===== config.mk =====
export PLATFORM = ihp-sg13g2
export DESIGN_NAME = uart_rx
export DESIGN_NICKNAME = d
export VERILOG_FILES = /design/src/rtl/uart_rx.sv
export SDC_FILE = /design/constraint.sdc
export NUM_CORES = 1
export LEC_CHECK = 0
export BUFFER_PORTS_ARGS = -buffer_cell sg13g2_buf_1
export CAP_MARGIN = 10
export CORE_ASPECT_RATIO = 0.75
export CORE_UTILIZATION = 30
export CTS_CLUSTER_SIZE = 5
export DETAILED_ROUTE_END_ITERATION = 12
export REMOVE_ABC_BUFFERS = 1
export SETUP_SLACK_MARGIN = 0.4
export SYNTH_ARGS = -nofsm -noshare
export SYNTH_HDL_FRONTEND = slang
export SYNTH_SLANG_ARGS = --single-unit

===== constraint.sdc =====
create_clock -name clk -period 1.2 [get_ports clk]
set_clock_uncertainty 0.1 [all_clocks]
set_input_delay 0.12 -clock clk [delete_from_list [all_inputs] [get_ports clk]]
set_output_delay 0.12 -clock clk [all_outputs]
set_load 0.02 [all_outputs]

===== src/rtl/uart_rx.sv =====
// uart_rx: 16x oversampled UART receiver, 8 data bits LSB-first, 1 stop bit.
// Optional even parity bit between data and stop when UART_RX_PARITY_EN is defined.
// Ports: clk, rst (async, active-high), rx (async serial line, idle high),
//   rd_en (consumer read strobe), rx_data/rx_valid (held byte and unread flag),
//   busy (in a frame), frame_err/overrun/parity_err (sticky, cleared by rd_en).
module uart_rx #(
  parameter int CLK_FREQ = 100000000,
  parameter int BAUD     = 115200,
  parameter int DIV      = CLK_FREQ / (BAUD * 16)
) (
  input  logic       clk,
  input  logic       rst,
  input  logic       rx,
  input  logic       rd_en,
  output logic [7:0] rx_data,
  output logic       rx_valid,
  output logic       busy,
  output logic       frame_err,
  output logic       overrun,
  output logic       parity_err
);

  localparam int TW = (DIV > 1) ? $clog2(DIV) : 1;
  localparam logic [TW-1:0] TICK_MAX = TW'(DIV - 1);

  typedef enum logic [2:0] {
    S_IDLE,
    S_START,
    S_DATA,
`ifdef UART_RX_PARITY_EN
    S_PARITY,
`endif
    S_STOP
  } state_t;

  state_t state_q, state_d;

  logic          rx_s1_q;
  logic          rx_s2_q;
  logic          rx_prev_q;

  logic [TW-1:0] tick_cnt_q, tick_cnt_d;
  logic [3:0]    smp_cnt_q, smp_cnt_d;
  logic [2:0]    bit_cnt_q, bit_cnt_d;
  logic [7:0]    shift_q, shift_d;

  logic [7:0]    rx_data_q, rx_data_d;
  logic          rx_valid_q, rx_valid_d;
  logic          frame_err_q, frame_err_d;
  logic          overrun_q, overrun_d;

  logic          tick;
  logic          fall;
  logic          mid_smp;
  logic          end_smp;
  logic          commit;
  logic          ferr_set;

`ifdef UART_RX_PARITY_EN
  logic          par_bit_q, par_bit_d;
  logic          parity_err_q, parity_err_d;
`endif

  // rx is asynchronous; only rx_s2_q is used for decisions.
  // rx_prev_q is the previous synchronized value for edge detection.
  always_ff @(posedge clk or posedge rst) begin
    if (rst) begin
      rx_s1_q   <= 1'b1;
      rx_s2_q   <= 1'b1;
      rx_prev_q <= 1'b1;
    end else begin
      rx_s1_q   <= rx;
      rx_s2_q   <= rx_s1_q;
      rx_prev_q <= rx_s2_q;
    end
  end

  assign tick    = (tick_cnt_q == TICK_MAX);
  assign fall    = rx_prev_q & ~rx_s2_q;
  assign mid_smp = tick && (smp_cnt_q == 4'd7);
  assign end_smp = tick && (smp_cnt_q == 4'd15);

  // Next state and datapath.
  always_comb begin
    state_d   = state_q;
    bit_cnt_d = bit_cnt_q;
    shift_d   = shift_q;
    commit    = 1'b0;
    ferr_set  = 1'b0;
`ifdef UART_RX_PARITY_EN
    par_bit_d = par_bit_q;
`endif
    unique case (state_q)
      S_IDLE: begin
        if (fall) begin
          state_d = S_START;
        end
      end
      S_START: begin
        // Mid-bit check rejects glitches shorter than half a bit.
        if (mid_smp) begin
          bit_cnt_d = 3'd0;
          state_d   = rx_s2_q ? S_IDLE : S_DATA;
        end
      end
      S_DATA: begin
        if (end_smp) begin
          shift_d   = {rx_s2_q, shift_q[7:1]};
          bit_cnt_d = bit_cnt_q + 3'd1;
          if (bit_cnt_q == 3'd7) begin
`ifdef UART_RX_PARITY_EN
            state_d = S_PARITY;
`else
            state_d = S_STOP;
`endif
          end
        end
      end
`ifdef UART_RX_PARITY_EN
      S_PARITY: begin
        if (end_smp) begin
          par_bit_d = rx_s2_q;
          state_d   = S_STOP;
        end
      end
`endif
      S_STOP: begin
        if (end_smp) begin
          commit   = rx_s2_q;
          ferr_set = ~rx_s2_q;
          state_d  = S_IDLE;
        end
      end
      default: begin
        state_d = S_IDLE;
      end
    endcase
  end

  // Oversample counters: idle-held, and the sample index realigns
  // to zero on every state change so each bit is counted from its edge.
  always_comb begin
    tick_cnt_d = tick_cnt_q;
    smp_cnt_d  = smp_cnt_q;
    if (state_q == S_IDLE) begin
      tick_cnt_d = '0;
      smp_cnt_d  = 4'd0;
    end else begin
      tick_cnt_d = tick ? '0 : tick_cnt_q + TW'(1);
      if (tick) begin
        smp_cnt_d = smp_cnt_q + 4'd1;
      end
    end
    if (state_d != state_q) begin
      smp_cnt_d = 4'd0;
      if (state_d == S_START) begin
        tick_cnt_d = '0;
      end
    end
  end

  // Output holding register and sticky flags. A read clears first,
  // then a same-cycle commit or frame error re-asserts its own bits.
  always_comb begin
    rx_data_d   = rx_data_q;
    rx_valid_d  = rx_valid_q;
    frame_err_d = frame_err_q;
    overrun_d   = overrun_q;
`ifdef UART_RX_PARITY_EN
    parity_err_d = parity_err_q;
`endif
    if (rd_en) begin
      rx_valid_d  = 1'b0;
      frame_err_d = 1'b0;
      overrun_d   = 1'b0;
`ifdef UART_RX_PARITY_EN
      parity_err_d = 1'b0;
`endif
    end
    if (commit) begin
      rx_data_d  = shift_q;
      rx_valid_d = 1'b1;
      if (rx_valid_q && !rd_en) begin
        overrun_d = 1'b1;
      end
`ifdef UART_RX_PARITY_EN
      if (^{shift_q, par_bit_q}) begin
        parity_err_d = 1'b1;
      end
`endif
    end
    if (ferr_set) begin
      frame_err_d = 1'b1;
    end
  end

  always_ff @(posedge clk or posedge rst) begin
    if (rst) begin
      state_q     <= S_IDLE;
      tick_cnt_q  <= '0;
      smp_cnt_q   <= 4'd0;
      bit_cnt_q   <= 3'd0;
      shift_q     <= 8'h00;
      rx_data_q   <= 8'h00;
      rx_valid_q  <= 1'b0;
      frame_err_q <= 1'b0;
      overrun_q   <= 1'b0;
    end else begin
      state_q     <= state_d;
      tick_cnt_q  <= tick_cnt_d;
      smp_cnt_q   <= smp_cnt_d;
      bit_cnt_q   <= bit_cnt_d;
      shift_q     <= shift_d;
      rx_data_q   <= rx_data_d;
      rx_valid_q  <= rx_valid_d;
      frame_err_q <= frame_err_d;
      overrun_q   <= overrun_d;
    end
  end

`ifdef UART_RX_PARITY_EN
  always_ff @(posedge clk or posedge rst) begin
    if (rst) begin
      par_bit_q    <= 1'b0;
      parity_err_q <= 1'b0;
    end else begin
      par_bit_q    <= par_bit_d;
      parity_err_q <= parity_err_d;
    end
  end

  assign parity_err = parity_err_q;
`else
  assign parity_err = 1'b0;
`endif

  assign rx_data   = rx_data_q;
  assign rx_valid  = rx_valid_q;
  assign busy      = (state_q != S_IDLE);
  assign frame_err = frame_err_q;
  assign overrun   = overrun_q;

endmodule


==> flow_summary_export.csv, run 1 <==
group,metric,value,unit
status,outcome,"completed",
route,drt_first_pass_iters,4,
power,sw_frac_of_total,0.183,
sta,setup_violations,0,
sta,report.final.slew_viol_count,0,
synth,synth_comb_area_leader,"simple AND/OR/NAND/NOR gates",
synth,synth_cell_types,31,
route,routed_wl,5.62,mm
synth,synth-simple-area-share,0.174,
sta,rsz0062_at_grt,"true",
hold_path,hold_class,"in2reg",
sta,min_period_over_period,0.994,
synth,ys_seq_elements,37,
setup_path,cp_max_fo,8,
sta,hold_viol,0,
synth,synthXorXnorAreaFrac,0.0331,
clocking,cts-buffers-inserted,9,
place,hpwl,3.62,mm
synth,synthTopCellsByArea,"dfrbpq_1 59%, mux2_1 9.5%, nor3_1 3.3%",
die,core_area,9660,um^2
clocking,cts_tree,"built",
place,port_buffers,15,
power,intPower,2.27,mW
clocking,path_clk_slew,0.04,ns
synth,ys_warn_count,1,
sta,holdWs,0.0151,ns
sta,clock.fmax,838,MHz
grt,grt_max_degree,9,
sta,slew-limit-headroom,0.921,
power,p_switching,0.507,mW
setup_path,worstSetupPathType,"reg2reg",
synth,synth_top_area_frac,0.591,
clocking,cts.sinks,37,
grt,grt_util_all_layers,0.0417,
die,tap_cells,0,
grt,grt-ovfl-total,0,
finish,nets,230,
power,ir_drop,6060,uV
place,place_area,3320,um^2
finish,diodes,0,
route,post_drt_wl_per_cell,24.8,um
power,p_clk_frac,0.202,
clocking,ctsRootBufferMaster,"buf_4",
setup_path,crit_path_end_kind,"flip-flop",
route,viasPerCell,5.96,
die,start_util,0.318,
synth,syn_avg_cell_area,20.3,um^2
finish,drive_above_1_share,0.295,
sta,drv_fanout,0,
finish,regArea,1820,um^2
die,num_rows,22,
finish,n_fill_cell,580,
die,fp.dieArea,18600,um^2
power,comb_power_share,0.151,
synth,synthMuxAreaShare,0.101,
route,drt.antenna.violating_nets,0,
die,die_y,123,um
power,powerDensity,703,nW/um^2
power,power_leakage,381,nW
setup_path,start_kind,"flip-flop",
die,fp.dieW,152,um
synth,synth_area,3070,um^2
setup_path,worstPathRequired,1.20,ns
clocking,clock_latency,0.22,ns
finish,syn_to_final_growth,28.6,%
job,maxCapViolations,0,
clocking,htree_levels,3,
grt,grt_first_pass_wirelength,8.86,mm
power,p_seq_frac,0.647,
sta,layout_min_cycle_time,1.19,ns
route,drtIter0Drc,47,
finish,final_area,3950,um^2
synth,synthCells,151,
route,via_count,1353,
setup_path,arrival,1.20,ns
clocking,max-clock-path-buffers,2,
grt,antenna_found_initial,0,
place,gp_congestion,0.470,
synth,ys_seq_area_frac,0.591,
synth,synth_compound_area_frac,0.0479,
synth,yosys.area.top_type,"dfrbpq_1",
finish,multi_input_area,1190,um^2
die,pin_count,17,
sta,worst_pin_slew,0.199,ns
grt,grt_pass1_vias,1412,
route,drc,0,
-- through the flow --
stage	utilization	setup TNS [ns]	setup slack [ns]	instances	power [mW]
final	0.409	0	0.00683	227	2.78
after global placement	0.344	-0.0185	-0.0185	190	2.07
after detailed placement	0.344	-0.0962	-0.0173	190	2.07
after global routing	0.409	-1.11	-0.0739	227	2.88
after floorplan	-	-3.57	-0.373	145	1.97
after CTS	0.389	0	0.0536	218	2.69
-- layer usage --
layer | part of all wire | global-route usage | wire length, um
Metal2 | 0.51 | 0.0989 | 2840
Metal3 | 0.46 | 0.0712 | 2570
Metal4 | 0.037 | 0 | 209
Metal5 | 0 | 0 | 0
-- state kept, by name, indices dropped and copies added, names as in the netlist --
name        cells
rx_s2_q         1
shift_q         8
tick_cnt_q      6
frame_err       1
state_q         2
smp_cnt_q       4
rx_s1_q         1
overrun         1
rx_prev_q       1
rx_valid        1
bit_cnt_q       3
rx_data         8
-- logic make-up after synthesis --
| logic type | Yosys count |
|---|---|
| AO/OA/AOI/OAI | 15 |
| XOR/XNOR | 7 |
| buffers and inverters | 18 |
| flip-flops | 37 |
| multiplexers | 17 |
| other | 1 |
| AND/OR/NAND/NOR | 56 |
-- synth_stat cells --
master    number
nor4_2         1
buf_16         1
nand2_1        8
and4_1         1
buf_1          4
xor2_1         2
a21oi_1        6
a21o_1         1
o21ai_1        6
mux2_1        16
inv_1         12
nor2b_1        3
xnor2_1        5
nand2_2        1
or4_1          1
and3_1         2
a22oi_1        1
nand4_1        5
nand2b_2       1
nor4_1         1
nor2_1         6
nor3_1        11
tielo          1
a221oi_1       1
nand3_1        4
and2_1         5
dfrbpq_1      37
or3_1          1
buf_4          1
nand2b_1       5
mux2_2         1
-- path summary, 6_finish.rpt --
path | slack [ns] | endpoint | from | cells after the start
setup / recovery | 0.007 | shift_q[6] | tick_cnt_q[0] | 8
hold / removal | 0.02 | overrun | rd_en | 3
setup reg to reg | 0.007 | shift_q[6] | tick_cnt_q[0] | 8
hold reg to reg | 0.09 | rx_s2_q | rx_s1_q | 0
max in group asynchronous | 0.58 | shift_q[7] | rst | 3
min in group asynchronous | 0.28 | rx_data[7] | rst | 3
-- final cells by class --
type	instances	share of cell area
multi-input combinational	95	0.302
inverter	12	0.0170
sequential	37	0.462
timing repair buffer	70	0.181
clock inverter	3	0.00414
clock buffer	9	0.0331
tie	1	0.00184
-- what timing repair did --
item,4_1_cts,5_1_grt
gates resized for setup,35,24
hold endpoints to repair,1,0
pin swaps,17,6
setup buffers,15,9
hold buffers,1,0
endpoints found under the setup margin,34,40
-- power by group through the flow --
| stage | sequential [mW] | combinational, mW | clock [mW] |
|---|---|---|---|
| 2_1_floorplan | 1.83 | 0.142 | 0 |
| 3_3_place_gp | 1.81 | 0.256 | 0 |
| 3_5_place_dp | 1.81 | 0.258 | 0 |
| 4_1_cts | 1.79 | 0.331 | 0.569 |
| 5_1_grt | 1.80 | 0.463 | 0.622 |
| 6_report | 1.80 | 0.419 | 0.560 |
-- layout by cell type, fill, tap and decap left out, types with 2 or more instances in the layout --
cell type and instances:
a21oi_1 6, dfrbpq_2 5, inv_1 14, xor2_1 2
nand2_2 4, nor3_2 7, nand2_1 5, buf_4 12
nand4_1 5, o21ai_1 6, nor4_2 2, and2_2 2
nor2_2 2, nor3_1 4, buf_2 15, and3_2 2
buf_1 42, nor2b_2 3, nand2b_1 5, buf_8 9
dfrbpq_1 32, nor2_1 4, nand3_1 4, xnor2_1 5
and2_1 3, mux2_1 16
-- worst max-delay path, cell delays in order (launching register included) --
cell and delay (ns):
dfrbpq_2 0.19, buf_1 0.07, buf_2 0.08, and2_1 0.09, and3_2 0.18, buf_1 0.09, nand2_2 0.05, buf_8 0.09
mux2_1 0.13
Power figures use the tool's default switching activity.
==> run 2, diff against run 1 <==
==> constraint.sdc (replaced) <==
create_clock -name clk -period 1.2 [get_ports clk]
set_clock_uncertainty 0.1 [all_clocks]
set_input_delay 0 -clock clk [delete_from_list [all_inputs] [get_ports clk]]
set_output_delay 0 -clock clk [all_outputs]
set_load 0.02 [all_outputs]
==> flow_summary_export.csv, run 2 (synthesis results as in run 1) <==
group,metric,value,unit
place,place_area,3320,um^2
clocking,cts.sinks,37,
finish,nets,227,
clocking,path_clk_slew,0.04,ns
grt,grt-ovfl-total,0,
sta,min_period_over_period,0.999,
setup_path,worstPathRequired,1.20,ns
die,core_area,9660,um^2
route,drc,0,
route,routed_wl,5.56,mm
clocking,clock_latency,0.22,ns
hold_path,hold_class,"reg2reg",
sta,drv_fanout,0,
power,powerDensity,709,nW/um^2
route,wl_metal4,110,um
die,fp.dieArea,18600,um^2
hold_path,whs_path_depth,0,
sta,worst_pin_slew,0.201,ns
sta,hold_viol,0,
die,die_y,123,um
finish,syn_to_final_growth,27.7,%
setup_path,r2r_end,"shift_q[6]",
finish,drive_above_1_share,0.277,
finish,diodes,0,
setup_path,cp_max_fo,8,
sta,slew-limit-headroom,0.920,
route,wl_metal2,2.87,mm
status,outcome,"completed",
setup_path,ff2ff_path_depth,8,
clocking,htree_levels,3,
grt,antenna_found_initial,0,
sta,layout_min_cycle_time,1.20,ns
setup_path,crit_path_end_kind,"flip-flop",
setup_path,reg2reg_from,"tick_cnt_q[0]",
grt,grt_first_pass_wirelength,8.81,mm
job,maxCapViolations,0,
setup_path,worstSetupPathType,"reg2reg",
clocking,ctsRootBufferMaster,"buf_4",
finish,final_area,3920,um^2
grt,grt_util_all_layers,0.0414,
sta,clock.fmax,834,MHz
route,viasPerCell,5.97,
sta,setup_violations,0,
die,tap_cells,0,
route,post_drt_wl_per_cell,24.8,um
die,start_util,0.318,
route,drtIter0Drc,55,
clocking,max-clock-path-buffers,2,
route,drt_first_pass_iters,4,
route,via_count,1337,
die,pin_count,17,
power,totalPowerFinal,2.78,mW
route,routed-wl-metal3,2.58,mm
grt,grt_pass1_vias,1409,
sta,rsz0062_at_grt,"true",
hold_path,hp-start,"rx_s1_q",
power,power_leakage,382,nW
finish,layout_commonest_cell,"buf_1",
setup_path,regToRegSetupSlack,0.001,ns
clocking,cts-buffers-inserted,9,
route,dr.max_layer_used,"Metal4",
setup_path,start_kind,"flip-flop",
place,gp_congestion,0.470,
route,drt.antenna.violating_nets,0,
finish,postLayoutCoreUtil,0.406,
die,fp.dieW,152,um
setup_path,arrival,1.20,ns
sta,report.final.slew_viol_count,0,
place,hpwl,3.62,mm
power,ir_drop,6620,uV
place,port_buffers,15,
die,num_rows,22,
hold_path,min_to,"rx_s2_q",
grt,grt_max_degree,9,
clocking,cts_tree,"built",
finish,final_cell_mix,"43 x buf_1, 32 x dfrbpq_1, 16 x mux2_1",
run 2: cell types whose count changed in the layout (fill, tap and decap cells not counted):
cell	delta
buf_4	-1
buf_1	+1
dlygate4sd3_1	+1
buf_2	-4
run 2: how the worst max path moves through the flow:
stage / startpoint / slack, ns / cells past startpoint / end
finish: tick_cnt_q[0] / 0.001 / 8 / shift_q[6]
global route: smp_cnt_q[0] / -0.08 / 5 / rx_data[4]
CTS: smp_cnt_q[0] / 0.05 / 5 / rx_data[6]
detailed placement: tick_cnt_q[0] / -0.02 / 5 / rx_data[4]
global placement: tick_cnt_q[5] / -0.02 / 5 / state_q[0]
floorplan: tick_cnt_q[1] / -0.37 / 4 / rx_data[0]
run 2: routing by layer:
| layer | vias up | GRT usage |
|---|---|---|
| Metal5 | - | 0 |
| Metal4 | 0 | 0 |
| Metal3 | 22 | 0.0708 |
| Metal2 | 625 | 0.0980 |
| Metal1 | 690 | - |
run 2: critical path: stages (launching register included):
cell	delay, ns
dfrbpq_2	0.19
buf_1	0.07
buf_2	0.08
and2_1	0.09
and3_2	0.18
buf_1	0.09
nand2_2	0.05
buf_8	0.09
mux2_1	0.13
run 2: repair_timing:
action / 4_1_cts / 5_1_grt
hold buffers: 2 / 0
endpoints found under the hold margin: 4 / 0
pin swaps: 17 / 6
cloned: 0 / 0
endpoints found under the setup margin: 34 / 35
resized for setup: 35 / 19
setup buffers: 13 / 7
run 2: layout make-up:
class	instances	area (um^2)
Clock buffer	9	131
Clock inverter	3	16.3
Fill cell	585	5740
Inverter	12	67.1
Multi-Input combinational cell	95	1190
Sequential cell	37	1820
Tie cell	1	7.26
Timing Repair Buffer	67	686
run 2: report_power, final:
group          switching, mW  total (mW)  internal (mW)
clock network          0.278       0.561          0.282
registers             0.0260        1.80           1.77
logic                  0.203       0.422          0.219
total                  0.507        2.78           2.27
run 2: per-stage QoR:
step           TNS, ns  worst slack (ns)  instances  hold slack [ns]
6_report             0           0.00141        224           0.0943
5_1_grt          -1.08           -0.0760        224           0.0926
4_1_cts              0            0.0536        217           0.0939
3_5_place_dp   -0.0962           -0.0173        190           0.0112
3_3_place_gp   -0.0185           -0.0185        190           0.0124
2_1_floorplan    -3.57            -0.373        145          -0.0492
==> run 3, diff against run 2 <==
--- a/config.mk
+++ b/config.mk
@@ -11,6 +11,7 @@
 export CORE_UTILIZATION = 30
 export CTS_CLUSTER_SIZE = 5
 export DETAILED_ROUTE_END_ITERATION = 12
+export PLACE_DENSITY = 0.6
 export REMOVE_ABC_BUFFERS = 1
 export SETUP_SLACK_MARGIN = 0.4
 export SYNTH_ARGS = -nofsm -noshare
==> flow_summary_export.csv, run 3 (synthesis results as in run 1) <==
group,metric,value,unit
status,outcome,"completed",
setup_path,worstSetupPathType,"reg2reg",
sta,report.final.slew_viol_count,0,
route,drc,0,
sta,setup_violations,0,
setup_path,crit_path_end_kind,"flip-flop",
die,pin_count,17,
setup_path,critPathTopFamily,"simple AND/OR/NAND/NOR gates",
power,power_leakage,392,nW
die,start_util,0.318,
place,gp_congestion,0.460,
die,die_y,123,um
grt,grt_first_pass_wirelength,7.86,mm
sta,min_period_over_period,0.963,
die,tap_cells,0,
die,fp.dieArea,18600,um^2
grt,grt-ovfl-total,0,
die,core_area,9660,um^2
sta,drv_fanout,0,
sta,worst_pin_slew,0.222,ns
setup_path,crit_slowest_cell,"and4_2",
finish,drive_above_1_share,0.249,
clocking,cts.sinks,37,
sta,fin_ws,0.0440,ns
clocking,cts-buffers-inserted,9,
power,ir_drop,8460,uV
setup_path,arrival,1.16,ns
setup_path,worstPathCellList,"buf_1 > nor2b_2 > and3_2 > and4_2 > or3_1",
power,p_clk_frac,0.201,
hold_path,hold_class,"in2async",
sta,clock.fmax,865,MHz
job,maxCapViolations,0,
clocking,htree_levels,3,
power,powerDensity,729,nW/um^2
finish,diodes,0,
finish,syn_to_final_growth,21.7,%
clocking,clock_latency,0.22,ns
route,post_drt_wl_per_cell,23.0,um
place,port_buffers,15,
sta,slew-limit-headroom,0.911,
setup_path,cp.buffers_inverters,1,
finish,stdcell_count,213,
die,num_rows,22,
route,drt_first_pass_iters,4,
setup_path,start_kind,"flip-flop",
clocking,path_clk_slew,0.04,ns
die,fp.dieW,152,um
sta,rsz0062_at_grt,"true",
clocking,ctsRootBufferMaster,"buf_4",
setup_path,worst_path_largest_cell_delay,0.25,ns
grt,grt_util_all_layers,0.0379,
clocking,max-clock-path-buffers,2,
clocking,cts_tree,"built",
route,drt.antenna.violating_nets,0,
power,comb_power_share,0.138,
sta,layout_min_cycle_time,1.16,ns
route,routed_wl,4.90,mm
power,p_seq_frac,0.662,
sta,holdWs,0.0273,ns
power,sw_frac_of_total,0.174,
power,totalPowerFinal,2.72,mW
setup_path,worstPathRequired,1.21,ns
route,viasPerCell,5.90,
setup_path,cp_max_fo,5,
finish,nets,216,
power,p_switching,0.474,mW
grt,grt_pass1_vias,1312,
power,intPower,2.25,mW
place,hpwl,3.56,mm
finish,layout_commonest_cell,"buf_1",
grt,antenna_found_initial,0,
sta,hold_viol,0,
place,post-place-cells,188,
place,pre_cts_ws,-0.0245,ns
route,drtIter0Drc,30,
finish,final_cell_mix,"35 x buf_1, 32 x dfrbpq_1, 16 x mux2_1",
grt,grt_max_degree,9,
route,via_count,1257,
-- run 3: cell count changes in the layout (fill, tap and decap cells not counted), sizes merged --
cell,before,now
buf,74,63
-- run 3: layout make-up --
| cell class | count | area [um^2] |
|---|---|---|
| clock inverter | 3 | 16.3 |
| multi-input combinational | 95 | 1140 |
| sequential | 37 | 1820 |
| tie | 1 | 7.26 |
| inverter | 12 | 68.9 |
| clock buffer | 9 | 131 |
| timing repair buffer | 56 | 552 |
| fill | 591 | 5930 |
-- run 3: repair_timing --
item	4_1_cts	5_1_grt
hold buffers	2	0
gates cloned	0	0
gates resized for setup	29	10
setup buffers	7	4
endpoints found under the setup margin	35	35
endpoints found under the hold margin	4	0
pin swaps	15	12
-- run 3: path summary, 6_finish.rpt --
kind,from,endpoint,slack (ns),cells past startpoint
setup / recovery,tick_cnt_q[5],state_q[0],0.04,5
hold / removal,rst,frame_err,0.03,2
setup reg to reg,tick_cnt_q[5],state_q[0],0.04,5
hold reg to reg,rx_s1_q,rx_s2_q,0.10,0
max in group asynchronous,rst,rx_data[2],0.68,3
min in group clk,rx_s1_q,rx_s2_q,0.10,0
-- run 3: power by group through the flow --
stage	clock [mW]	sequential [mW]	combinational (mW)
finish	0.547	1.80	0.375
global route	0.606	1.80	0.404
CTS	0.563	1.80	0.321
detailed placement	0	1.81	0.269
global placement	0	1.81	0.259
floorplan	0	1.83	0.142
-- run 3: metal layers --
metal	wire length (um)	vias to the layer above	global-route usage
Metal1	-	671	-
Metal3	2340	14	0.0658
Metal4	69	0	0
Metal5	0	-	0
Metal2	2490	572	0.0885
-- run 3: per-stage QoR --
| step | instance area (um^2) | TNS (ns) | utilization |
|---|---|---|---|
| 6_report | 3730 | 0 | 0.387 |
| 5_1_grt | 3730 | -0.120 | 0.387 |
| 4_1_cts | 3660 | 0 | 0.379 |
| 3_5_place_dp | 3320 | -0.145 | 0.343 |
| 3_3_place_gp | 3320 | -0.289 | 0.343 |
| 2_1_floorplan | 2980 | -3.57 | - |
